$ cat src/rtl/bit_packer.sv
// Serial-to-parallel packer: one bit per cycle into an indexed word slot,
// completed words held in a one-entry output register with a running sum.
module bit_packer #(
  parameter int WIDTH     = 8,
  parameter bit MSB_FIRST = 1'b0
) (
  input  logic                       clk,
  input  logic                       rst,
  input  logic                       in_valid,
  input  logic                       in_bit,
  input  logic                       in_last,
  output logic                       in_ready,
  output logic                       out_valid,
  output logic [WIDTH-1:0]           out_data,
  output logic [$clog2(WIDTH+1)-1:0] out_nbits,
  input  logic                       out_ready,
  output logic [WIDTH-1:0]           sum
);

  localparam int IW = $clog2(WIDTH);
  localparam int NW = $clog2(WIDTH + 1);

  logic [WIDTH-1:0] asm_word;
  logic [WIDTH-1:0] merged;
  logic [IW-1:0]    idx;
  logic [IW-1:0]    pos;
  logic [NW-1:0]    nbits;
  logic             done;
  logic             accept;
  logic             fire;

  // Stall only a completing bit, and only while the held word is blocked.
  always_comb begin
    done     = (idx == IW'(WIDTH - 1)) || in_last;
    in_ready = !(out_valid && !out_ready && done);
    accept   = in_valid && in_ready;
    fire     = out_valid && out_ready;
    pos      = MSB_FIRST ? (IW'(WIDTH - 1) - idx) : idx;
    merged   = asm_word;
    merged[pos] = in_bit;
    nbits    = NW'(idx) + NW'(1);
  end

  always_ff @(posedge clk) begin
    if (rst) begin
      asm_word  <= '0;
      idx       <= '0;
      out_valid <= 1'b0;
      out_data  <= '0;
      out_nbits <= '0;
      sum       <= '0;
    end else begin
      if (fire) begin
        sum       <= sum + out_data;
        out_valid <= 1'b0;
      end
      if (accept) begin
        if (done) begin
          out_data  <= merged;
          out_nbits <= nbits;
          out_valid <= 1'b1;
          asm_word  <= '0;
          idx       <= '0;
        end else begin
          asm_word  <= merged;
          idx       <= idx + IW'(1);
        end
      end
    end
  end

endmodule

$ cat config.mk
export PLATFORM = asap7
export DESIGN_NAME = bit_packer
export DESIGN_NICKNAME = d
export VERILOG_FILES = /design/src/rtl/bit_packer.sv
export SDC_FILE = /design/constraint.sdc
export NUM_CORES = 1
export LEC_CHECK = 0
export BUFFER_PORTS_ARGS = -buffer_cell BUFx3_ASAP7_75t_R
export CAP_MARGIN = 20
export CELL_PAD_IN_SITES_DETAIL_PLACEMENT = 1
export CELL_PAD_IN_SITES_GLOBAL_PLACEMENT = 2
export CORE_UTILIZATION = 33
export CORNER = WC
export CTS_BUF_LIST = BUFx16f_ASAP7_75t_R
export CTS_CLUSTER_DIAMETER = 15
export CTS_CLUSTER_SIZE = 12
export DETAILED_ROUTE_END_ITERATION = 8
export PLACE_DENSITY_LB_ADDON = 0.1
export SETUP_SLACK_MARGIN = 2.0
export SLEW_MARGIN = 20
export SYNTH_ARGS = -nofsm -noshare
export SYNTH_HDL_FRONTEND = slang
export SYNTH_SLANG_ARGS = --single-unit
export TNS_END_PERCENT = 10
$ cat constraint.sdc
# times in ps, capacitances in fF
create_clock -name clk -period 461 [get_ports clk]
set_input_delay 23.05 -clock clk [delete_from_list [all_inputs] [get_ports clk]]
set_output_delay 23.05 -clock clk [all_outputs]
set_load 1 [all_outputs]
==> flow_summary.rst, run 1 <==
.. list-table::
   :header-rows: 1

   * - Metric
     - Value
   * - Post-layout power
     - 178 µW
   * - Sequential fraction of the synthesis area
     - 0.332
   * - Number of levels the H-tree was split into
     - 2
   * - Grt total ovfl
     - 0
   * - Remaining number of nets flagged by the antenna check after routing
     - 0
   * - Cell accounting for the most synthesized area
     - DFFHQNx1_ASAP7_75t_R
   * - Clock Path Buffers
     - 2
   * - Final HPWL DP
     - just over 400 µm
   * - Die Area
     - roughly 130 µm²
   * - Number of buffer cells added on primary ports
     - 27
   * - FF+latch count, synth
     - 32
   * - Final-stage net count
     - between 200 and 300
   * - Final setup violating endpoints
     - 0
   * - Delay of the slowest critical-path stage
     - 78 ps
   * - Count of final max-slew check failures
     - 0
   * - Synthesized netlist net count
     - 240
   * - Clock tree from TritonCTS
     - done
   * - Critical path arrival
     - 475 ps
   * - Total length of routed wires
     - about 550 µm
   * - Ratio of final minimum period to clock period
     - 0.953
   * - Slew Limit Headroom
     - 0.487
   * - Initial standard-cell utilization of the core
     - 0.344
   * - Run status
     - finished, final reports clean
   * - Height of the die
     - roughly 11 µm
   * - IR Drop Worst-Case VDD
     - 2.00 mV
   * - # placed instances
     - 316
   * - Worst-skew pair later-pin latency
     - ~55 ps
   * - Total clock buffers created by CTS
     - 5
   * - Clock-pin slew on the worst setup and hold paths
     - ~14 ps
   * - Utilization after layout
     - 0.405
   * - Ant diodes
     - 0
   * - Number of DRC markers after the initial detailed-route iteration
     - 25
   * - Yosys top cell area share
     - 0.332
   * - Min Tclk post-route
     - 439 ps
   * - Clock sinks
     - 32
   * - Flip-flop cell with the highest count after synthesis
     - DFFHQNx1_ASAP7_75t_R
   * - Mean cell area of the mapped netlist
     - roughly 0.12 µm²
   * - Commonest cells in the netlist
     - DFFHQNx1_ASAP7_75t_R, INVx1_ASAP7_75t_R, AND3x1_ASAP7_75t_R
   * - Slowest cell on the critical path
     - DFFHQNx1_ASAP7_75t_R
   * - Post-synth design cell area
     - 28.1 µm²
   * - Residual DRC count
     - 0
   * - Dominant cells by area after synthesis
     - DFFHQNx1_ASAP7_75t_R, OA211x2_ASAP7_75t_R, INVx1_ASAP7_75t_R
   * - Floorplan Core Area
     - approximately 82 µm²
   * - Number of top-level pins
     - 28
   * - Cell-by-cell trace of the critical path
     - INVx1 > FAx1 > MAJx2 > AO21x1 > OA211x2 > OR4x1 > AOI21x1 > OA21x2
   * - Overall global routing resource usage
     - 0.0567
   * - Clock skew after layout
     - 2.36 ps
   * - Setup Total Neg Slack
     - 0 ps
   * - Worst Setup Path Type
     - reg -> reg
   * - Maximum number of pins on one net before global-route repair
     - 27
   * - Startpoint kind of the worst setup timing path
     - register
   * - Final weighted congestion in routability-driven placement
     - around 0.52
   * - Die X
     - roughly 11 µm
   * - # Max-Cap Violations
     - 0
   * - FFs w/ async S/R, synth
     - 0
   * - Cell count of the worst reg-to-reg path
     - 8
   * - Wire length of the first global-routing pass
     - 896 µm
   * - Final hold violation count
     - 0
   * - Worst hold path stage count
     - 2
   * - CTS hold repair buffers
     - 0
   * - Vias/cell
     - 5.96
   * - Via count of the first global-routing pass
     - 1930
   * - Hold/Removal Path Class
     - in -> reg
   * - Slew at the pin with the worst max-slew slack
     - roughly 160 ps
   * - Number of vias after detailed routing
     - 1930
   * - Setup repair after global routing missed its margin
     - false
   * - Largest driver fanout on the critical path
     - 2
   * - Number of distinct library cell variants in the gate-level netlist after synthesis
     - 34
   * - Maximum clock frequency
     - 2280 MHz
   * - Number of iterations in the first detailed-routing pass
     - 3
   * - CTS root buf
     - BUFx16f_ASAP7_75t_R
   * - Final std cells w/o fill
     - 324
   * - Count of synthesis-stage warnings from yosys
     - 1
   * - Required arrival time at the worst endpoint
     - 496 ps
   * - Routed wirelength normalized by instance count
     - 1.69 µm
   * - Share of layout cells above drive strength 1
     - 0.430
   * - Critical Path End Type
     - register
   * - Cell row count
     - 33
   * - Leakage dissipation
     - 469 nW
   * - Synthesis-to-layout area growth
     - 17.8%
   * - Ratio of total power to cell area
     - roughly 5400 nW/µm²
   * - Number of instances in the synthesized netlist
     - 233
==> sequential cells by signal, summed over array words and instances, names as in the netlist <==
signal,count
asm_word,8
idx,3
out_data,8
out_nbits,4
out_valid,1
sum,8
==> cells by family (layout without fill, tap and decap cells) <==
kind of cell	after synthesis	after routing	synth area share
AO/OA/AOI/OAI	56	56	0.225
XOR/XNOR	8	8	0.0472
adder cells (fa/ha/maj)	5	5	0.0259
buffers and inverters	57	82	0.127
flip-flops	32	32	0.332
AND/OR/NAND/NOR	75	75	0.243
==> layout make-up <==
cell class	count	area [µm²]
inverters	34	1.57
multi-input cells	144	15.2
fillers	529	48.7
flip-flops and latches	32	9.33
clock buffers	5	1.60
repair buffers	41	3.38
clock inverters	2	0.102
well taps	66	1.92
==> critical path: cells and delay by family, from the launching register on <==
kind | cells | cell delay [ps]
adders and majority gates | 2 | 91
and+or+nand+nor | 1 | 66
DFF | 1 | 78
AOI/OAI and AO/OA | 4 | 153
buffers and inverters | 1 | 32
==> stage by stage <==
step	setup slack [ps]	hold WS [ps]	instance area, µm²
after detailed placement	7.06	62.1	31.3
after floorplan	3.80	48.4	28.1
after global routing	5.67	4.77	33.1
final	21.9	2.56	33.1
after global placement	13.3	61.5	31.3
after CTS	10.0	2.83	33.0
==> path summary, 6_finish.rpt <==
kind | startpoint | end | slack, ps
max | sum[1] | sum[6] | 22
min | rst | out_valid | 3
min reg2reg | asm_word[7] | asm_word[7] | 89
max reg2reg | sum[1] | sum[6] | 22
==> routing by layer <==
metal	track usage	vias up	routed length (µm)
M4	0.0194	25	25
M1	-	806	-
M2	0.117	1054	233
M3	0.118	45	268
M6	0	0	0
M7	0	-	0
M5	0.0204	0	21
==> placed cells by master, fill, tap and decap left out <==
cell type             Yosys  layout
AO21x1_ASAP7_75t_R       13      13
NAND2x2_ASAP7_75t_R       2       2
NAND2x1_ASAP7_75t_R       9       9
BUFx2_ASAP7_75t_R        10      14
OR4x1_ASAP7_75t_R         2       2
AOI22x1_ASAP7_75t_R       2       2
AOI21x1_ASAP7_75t_R       4       4
FAx1_ASAP7_75t_R          1       1
DFFHQNx1_ASAP7_75t_R     32      32
OR2x2_ASAP7_75t_R         8       8
OAI21x1_ASAP7_75t_R       4       4
OA21x2_ASAP7_75t_R       11      11
OR5x1_ASAP7_75t_R         1       1
XNOR2x2_ASAP7_75t_R       3       3
AND2x2_ASAP7_75t_R       13      13
AND3x2_ASAP7_75t_R        1       1
BUFx16f_ASAP7_75t_R       0       5
OA222x2_ASAP7_75t_R       1       1
INVx5_ASAP7_75t_R         1       1
MAJx2_ASAP7_75t_R         4       4
BUFx3_ASAP7_75t_R        10      27
AND3x1_ASAP7_75t_R       15      15
INVx1_ASAP7_75t_R        32      32
XNOR2x1_ASAP7_75t_R       3       3
INVx2_ASAP7_75t_R         1       3
AND2x4_ASAP7_75t_R        1       1
AO31x2_ASAP7_75t_R        1       1
OR3x1_ASAP7_75t_R         9       9
OA211x2_ASAP7_75t_R      14      14
AO22x1_ASAP7_75t_R        6       6
XOR2x2_ASAP7_75t_R        2       2
NOR2x1_ASAP7_75t_R       12      12
AND4x1_ASAP7_75t_R        2       2
==> repair_timing <==
item,CTS,global route
gates resized for setup,0,1
setup buffers,0,1
endpoints found under the setup margin,0,1
==> where the power goes <==
group          internal (mW)  switching (mW)
clock                 0.0590          0.0276
sequential            0.0682         0.00171
combinational         0.0106          0.0106
total                  0.138          0.0399
Note: power is estimated with default switching activity, not from simulation.
==> run 2: changes to the inputs <==
--- a/config.mk
+++ b/config.mk
@@ -15,7 +15,7 @@
 export CTS_CLUSTER_DIAMETER = 15
 export CTS_CLUSTER_SIZE = 12
 export DETAILED_ROUTE_END_ITERATION = 8
-export PLACE_DENSITY_LB_ADDON = 0.1
+export PLACE_DENSITY = 0.73
 export SETUP_SLACK_MARGIN = 2.0
 export SLEW_MARGIN = 20
 export SYNTH_ARGS = -nofsm -noshare
==> flow_summary.rst, run 2 (synthesis gave the netlist of run 1 again) <==
.. list-table::
   :header-rows: 1

   * - Metric
     - Value
   * - Cell row count
     - 33
   * - Setup repair after global routing missed its margin
     - false
   * - Setup Total Neg Slack
     - 0 ps
   * - Number of top-level pins
     - 28
   * - IR Drop Worst-Case VDD
     - between 1.5 and 2 mV
   * - Hold Slack
     - 2.23 ps
   * - Ratio of total power to cell area
     - 5380 nW/µm²
   * - Largest driver fanout on the critical path
     - 2
   * - Clock sinks
     - 32
   * - Final weighted congestion in routability-driven placement
     - 0.512
   * - Most frequent standard cell in the layout excluding fill and tap cells
     - DFFHQNx1_ASAP7_75t_R
   * - Critical Path End Type
     - register
   * - Number of vias after detailed routing
     - 1900
   * - Startpoint kind of the worst setup timing path
     - register
   * - CTS hold repair buffers
     - 0
   * - Number of buffer cells added on primary ports
     - 27
   * - Vias/cell
     - 5.86
   * - Leading cell types in the layout, fill and taps excluded
     - DFFHQNx1_ASAP7_75t_R, INVx1_ASAP7_75t_R, BUFx3_ASAP7_75t_R
   * - Final setup violating endpoints
     - 0
   * - Worst Setup Path Type
     - reg -> reg
   * - Height of the die
     - about 11 µm
   * - # Max-Cap Violations
     - 0
   * - Worst R2R Start
     - out_data[0]
   * - Final hold violation count
     - 0
   * - Ant diodes
     - 0
   * - Worst-skew pair later-pin latency
     - 55 ps
   * - Floorplan Core Area
     - roughly 82 µm²
   * - Cell area after layout
     - around 33 µm²
   * - Origin of the worst setup path
     - out_data[0]
   * - CTS root buf
     - BUFx16f_ASAP7_75t_R
   * - Registers with the most flip-flops
     - asm_word: 8 flops, out_data: 8 flops, sum: 8 flops
   * - Overall global routing resource usage
     - 0.0555
   * - Clock-pin slew on the worst setup and hold paths
     - 14 ps
   * - Total length of routed wires
     - 535 µm
   * - Slew at the pin with the worst max-slew slack
     - 163 ps
   * - Number of levels the H-tree was split into
     - 2
   * - Run status
     - finished, final reports clean
   * - Wire length of the first global-routing pass
     - 876 µm
   * - Count of final max-slew check failures
     - 0
   * - Cell count of the worst reg-to-reg path
     - 8
   * - Die X
     - 11.2 µm
   * - Clock skew after layout
     - 2.33 ps
   * - Clock tree from TritonCTS
     - done
   * - Remaining number of nets flagged by the antenna check after routing
     - 0
   * - Clock Path Buffers
     - 2
   * - Synthesis-to-layout area growth
     - 17.9%
   * - Maximum number of pins on one net before global-route repair
     - 27
   * - Grt total ovfl
     - 0
   * - Residual DRC count
     - 0
   * - Fill cells
     - 514
   * - Die Area
     - 126 µm²
   * - FF-to-FF setup slack
     - 19 ps
   * - Final HPWL DP
     - 410 µm
   * - Via count of the first global-routing pass
     - 1851
   * - Required arrival time at the worst endpoint
     - 496 ps
   * - Number of iterations in the first detailed-routing pass
     - 3
   * - Placement Cell Area
     - 31.3 µm²
   * - Multi-input combinational cell area
     - 15.2 µm²
   * - Hold/Removal Path Class
     - in -> reg
   * - Slew Limit Headroom
     - 0.490
   * - Leakage dissipation
     - 471 nW
   * - Ratio of final minimum period to clock period
     - 0.959
   * - Area taken by flip-flops and latches
     - 9.33 µm²
   * - Number of DRC markers after the initial detailed-route iteration
     - 26
   * - R2R Path End
     - sum[6]
   * - Endpoint of the worst setup timing path
     - sum[6]
   * - Maximum clock frequency
     - approximately 2300 MHz
   * - Min Tclk post-route
     - 442 ps
   * - Share of layout cells above drive strength 1
     - 0.438
   * - Routed wirelength normalized by instance count
     - between 1.5 and 2 µm
   * - Initial standard-cell utilization of the core
     - 0.344
   * - Final-stage net count
     - 265
   * - Total clock buffers created by CTS
     - 5
   * - Critical path arrival
     - 478 ps
-- run 2: cell types whose count changed in the layout (fill, tap and decap cells not counted) --
cell and change:
INVx1_ASAP7_75t_R -2, INVx2_ASAP7_75t_R +2
-- run 2: worst min-delay path by stage --
stage,slack (ps),endpoint,start,cells after the start
5_1_grt,4,out_valid,rst,2
4_1_cts,2,out_valid,rst,2
6_report,2,out_valid,rst,2
3_3_place_gp,62,out_valid,rst,2
2_1_floorplan,48,out_valid,out_ready,2
3_5_place_dp,62,out_valid,rst,2
-- run 2: layer usage --
layer	vias up	wire length [µm]	track usage
M7	-	0	0
M6	0	0	0
M5	0	17	0.0188
M4	21	28	0.0216
M3	52	253	0.107
M2	1022	235	0.124
M1	805	-	-
-- run 2: final cells by class --
type / count / area share
clock buffers: 5 / 0.0484
clock inverters: 2 / 0.00352
multi-input cells: 144 / 0.459
inverters: 34 / 0.0479
repair buffers: 41 / 0.102
flip-flops and latches: 32 / 0.281
well taps: 66 / 0.0580
-- run 2: repair_timing --
item,in CTS,in global routing
hold endpoints to repair,0,0
resized for setup,0,2
endpoints found under the setup margin,0,1
setup buffers,0,1
-- run 2: power breakdown --
group / leakage (nW) / internal [mW] / switching (mW)
Sequential: 83.2 / 0.0682 / 0.00179
Clock: 36.8 / 0.0592 / 0.0278
Combinational: 351 / 0.0105 / 0.0104
Total: 471 / 0.138 / 0.0400
-- run 2: through the flow --
step / std cells / power (mW) / setup WS [ps] / util
6_report: 324 / 0.178 / 18.7 / 0.405
5_1_grt: 324 / 0.184 / 2.22 / 0.405
4_1_cts: 323 / 0.180 / 7.61 / 0.404
3_5_place_dp: 316 / 0.0930 / 2.59 / 0.383
3_3_place_gp: 316 / 0.0929 / 14.1 / 0.383
2_1_floorplan: 233 / 0.0890 / 3.80 / -
-- run 2: critical path: stages (launching register included) --
cell and delay, ps:
DFFHQNx1_ASAP7_75t_R 83, NOR2x1_ASAP7_75t_R 28, FAx1_ASAP7_75t_R 40, MAJx2_ASAP7_75t_R 51
AO21x1_ASAP7_75t_R 38, OA211x2_ASAP7_75t_R 60, OR4x1_ASAP7_75t_R 67, AOI21x1_ASAP7_75t_R 21
OA21x2_ASAP7_75t_R 34
==> run 3: changes to the inputs <==
--- a/config.mk
+++ b/config.mk
@@ -5,17 +5,18 @@
 export SDC_FILE = /design/constraint.sdc
 export NUM_CORES = 1
 export LEC_CHECK = 0
+export ABC_AREA = 1
 export BUFFER_PORTS_ARGS = -buffer_cell BUFx3_ASAP7_75t_R
 export CAP_MARGIN = 20
 export CELL_PAD_IN_SITES_DETAIL_PLACEMENT = 1
 export CELL_PAD_IN_SITES_GLOBAL_PLACEMENT = 2
-export CORE_UTILIZATION = 33
+export CORE_UTILIZATION = 34
 export CORNER = WC
 export CTS_BUF_LIST = BUFx16f_ASAP7_75t_R
 export CTS_CLUSTER_DIAMETER = 15
 export CTS_CLUSTER_SIZE = 12
 export DETAILED_ROUTE_END_ITERATION = 8
-export PLACE_DENSITY = 0.73
+export PLACE_DENSITY = 0.75
 export SETUP_SLACK_MARGIN = 2.0
 export SLEW_MARGIN = 20
 export SYNTH_ARGS = -nofsm -noshare
==> flow_summary.rst, run 3 <==
.. list-table::
   :header-rows: 1

   * - Metric
     - Value
   * - Routed M3 length
     - 289 µm
   * - Min Tclk post-route
     - 388 ps
   * - Placement Cell Area
     - 34.3 µm²
   * - Final hold violation count
     - 0
   * - Final weighted congestion in routability-driven placement
     - 0.509
   * - Synthesis-to-layout area growth
     - 18.2%
   * - Dominant cells by area after synthesis
     - DFFHQNx1_ASAP7_75t_R, AOI21x1_ASAP7_75t_R, NOR2x1_ASAP7_75t_R
   * - FF+latch count, synth
     - 32
   * - Cell count of the worst reg-to-reg path
     - 8
   * - Remaining number of nets flagged by the antenna check after routing
     - 0
   * - Post-synthesis xor/xnor area fraction
     - 0.0527
   * - Count of final max-slew check failures
     - 0
   * - Main combinational cell family by area after synthesis
     - simple AND/OR/NAND/NOR gates
   * - Clock tree from TritonCTS
     - done
   * - Wl on M2
     - 241 µm
   * - Maximum clock frequency
     - ~2600 MHz
   * - Number of buffer cells added on primary ports
     - 27
   * - Routed wirelength normalized by instance count
     - about 1.6 µm
   * - Number of vias after detailed routing
     - a little over 2000
   * - Adder-cell area share of the yosys netlist
     - 0.00670
   * - Floorplan Core Area
     - ~86 µm²
   * - Via count of the first global-routing pass
     - 2141
   * - Placement Setup Slack
     - about 64 ps
   * - Buffers & Inverters on Critical Path
     - 2
   * - CTS hold repair buffers
     - 0
   * - Largest driver fanout on the critical path
     - 10
   * - Final HPWL DP
     - 452 µm
   * - Origin of the worst setup path
     - idx[1]
   * - Most frequent standard cell in the layout excluding fill and tap cells
     - INVx1_ASAP7_75t_R
   * - Height of the die
     - 11.5 µm
   * - Cell family with the largest share of critical-path delay
     - flip-flops
   * - Worst R2R Start
     - idx[1]
   * - Leakage dissipation
     - 468 nW
   * - Initial standard-cell utilization of the core
     - 0.353
   * - Post-synth design cell area
     - a little over 30 µm²
   * - Cell accounting for the most synthesized area
     - DFFHQNx1_ASAP7_75t_R
   * - Ratio of total power to cell area
     - 5330 nW/µm²
   * - Setup repair after global routing missed its margin
     - false
   * - Clock skew after layout
     - 2.92 ps
   * - Startpoint kind of the worst setup timing path
     - register
   * - M4 Wirelength
     - ~21 µm
   * - Die Area
     - 131 µm²
   * - Number of levels the H-tree was split into
     - 2
   * - Hold/Removal Path Class
     - in -> reg
   * - Overall global routing resource usage
     - 0.0575
   * - Post-layout worst setup margin
     - 72.5 ps
   * - Number of iterations in the first detailed-routing pass
     - 3
   * - Synthesized netlist net count
     - about 270
   * - Cell-by-cell trace of the critical path
     - NOR2x2 > AO21x2 > NAND2x2 > NAND2x2 > BUFx2 > INVx3 > NOR2x1 > OA21x2
   * - Registers with the most flip-flops
     - asm_word: 8 flops, out_data: 8 flops, sum: 8 flops
   * - Leading cell types in the layout, fill and taps excluded
     - INVx1_ASAP7_75t_R, NOR2x1_ASAP7_75t_R, DFFHQNx1_ASAP7_75t_R
   * - Number of DRC markers after the initial detailed-route iteration
     - 40
   * - Post-CTS Setup Bufs
     - 0
   * - Endpoint of the worst setup timing path
     - asm_word[3]
   * - Slew Limit Headroom
     - 0.506
   * - CTS root buf
     - BUFx16f_ASAP7_75t_R
   * - Post-layout power
     - 192 µW
   * - Ant diodes
     - 0
   * - Clock Path Buffers
     - 2
   * - Synthesized-area fraction occupied by ao, oa, aoi and oai cells
     - 0.264
   * - Final std cells w/o fill
     - 359
   * - # Max-Cap Violations
     - 0
   * - Number of top-level pins
     - 28
   * - Maximum number of pins on one net before global-route repair
     - 19
   * - Resized cells post-CTS
     - 0
   * - Total length of routed wires
     - 572 µm
   * - Grt total ovfl
     - 0
   * - Flip-flop cell with the highest count after synthesis
     - DFFHQNx1_ASAP7_75t_R
   * - Critical path arrival
     - 426 ps
   * - Final setup violating endpoints
     - 0
   * - Utilization after layout
     - 0.418
   * - Cell with the most instances after synthesis
     - INVx1_ASAP7_75t_R
   * - Die X
     - 11.5 µm
   * - Final-stage net count
     - 298
   * - Worst Setup Path Type
     - reg -> reg
   * - IR Drop Worst-Case VDD
     - 1.71 mV
   * - Ratio of final minimum period to clock period
     - 0.843
   * - Critical Path End Type
     - register
   * - Vias/cell
     - 5.65
   * - Sequential fraction of the synthesis area
     - 0.306
   * - Share of layout cells above drive strength 1
     - 0.292
   * - Area fraction in and, or, nand and nor cells after synthesis
     - 0.272
   * - Yosys top cell area share
     - 0.306
   * - Run status
     - finished, final reports clean
   * - R2R Path End
     - asm_word[3]
   * - Cell row count
     - 34
   * - Slowest cell on the critical path
     - DFFHQNx1_ASAP7_75t_R
   * - Number of instances in the synthesized netlist
     - around 260
   * - FFs w/ async S/R, synth
     - 0
   * - Clock-pin slew on the worst setup and hold paths
     - roughly 14 ps
   * - Number of stages on the worst setup path
     - 8
   * - Wire length of the first global-routing pass
     - 984 µm
   * - Most used cell, CP
     - NAND2x2_ASAP7_75t_R
   * - Clock sinks
     - 32
   * - # placed instances
     - ~350
   * - Residual DRC count
     - 0
   * - Slew at the pin with the worst max-slew slack
     - 158 ps
   * - Hold Slack
     - 12.5 ps
   * - Required arrival time at the worst endpoint
     - ~500 ps
   * - Number of distinct library cell variants in the gate-level netlist after synthesis
     - 24
   * - Commonest cells in the netlist
     - INVx1_ASAP7_75t_R, NOR2x1_ASAP7_75t_R, DFFHQNx1_ASAP7_75t_R
   * - Cell area after layout
     - 36.0 µm²
   * - Count of synthesis-stage warnings from yosys
     - 1
   * - FF-to-FF setup slack
     - 73 ps
   * - Total clock buffers created by CTS
     - 5
   * - Worst-skew pair later-pin latency
     - 55 ps
   * - Setup Total Neg Slack
     - 0 ps
   * - Delay of the slowest critical-path stage
     - 103 ps
   * - Mean cell area of the mapped netlist
     - around 0.12 µm²
[run 3: cell types whose count changed after synthesis, sizes merged, moves of 5 or more]
| cell | change |
|---|---|
| NOR2 | +29 |
| AOI21 | +22 |
| NAND2 | +22 |
| AND3 | -15 |
| BUF | -14 |
| INV | +13 |
| OA211 | -13 |
| OAI21 | +12 |
| OR2 | -7 |
| AO22 | -6 |
| OR3 | -6 |
| AND2 | -5 |
[run 3: worst min-delay path by stage]
stage | from | end | slack [ps] | depth (start not counted)
2_1_floorplan | in_last | idx[0] | 44 | 2
3_3_place_gp | in_last | idx[0] | 73 | 3
3_5_place_dp | in_last | idx[2] | 73 | 3
4_1_cts | in_last | idx[0] | 13 | 3
5_1_grt | in_last | idx[0] | 13 | 3
6_report | in_last | idx[0] | 12 | 3
[run 3: layer usage]
layer | vias to the layer above | GRT usage | share of wire
M1 | 864 | - | -
M2 | 1087 | 0.122 | 0.42
M3 | 55 | 0.122 | 0.51
M4 | 24 | 0.0171 | 0.037
M5 | 0 | 0.0174 | 0.033
M6 | 0 | 0 | 0
M7 | - | 0 | 0
[run 3: logic make-up (layout without fill, tap and decap cells)]
| kind of cell | Yosys count | after routing |
|---|---|---|
| buffers and inverters | 56 | 86 |
| adders and majority gates | 1 | 1 |
| AOI/OAI and AO/OA | 74 | 74 |
| and+or+nand+nor | 88 | 88 |
| DFF | 32 | 32 |
| xor gates and xnor gates | 10 | 10 |
[run 3: final cells by class]
type,count,area [µm²]
Sequential cell,32,9.33
Tap cell,68,1.98
Inverter,47,2.11
Timing Repair Buffer,32,2.74
Fill cell,583,50.2
Multi-Input combinational cell,173,18.1
Clock buffer,5,1.60
Clock inverter,2,0.117
[run 3: report_power, final]
| group | internal [mW] | switching (mW) |
|---|---|---|
| combinational | 0.0139 | 0.0184 |
| clock | 0.0591 | 0.0280 |
| sequential | 0.0692 | 0.00271 |
| total | 0.142 | 0.0490 |
[run 3: worst reg2reg max path, stage delays in order (launching register included)]
cell and delay (ps):
DFFHQNx1_ASAP7_75t_R 103, NOR2x2_ASAP7_75t_R 33, AO21x2_ASAP7_75t_R 47, NAND2x2_ASAP7_75t_R 21, NAND2x2_ASAP7_75t_R 23, BUFx2_ASAP7_75t_R 63, INVx3_ASAP7_75t_R 31, NOR2x1_ASAP7_75t_R 18
OA21x2_ASAP7_75t_R 32
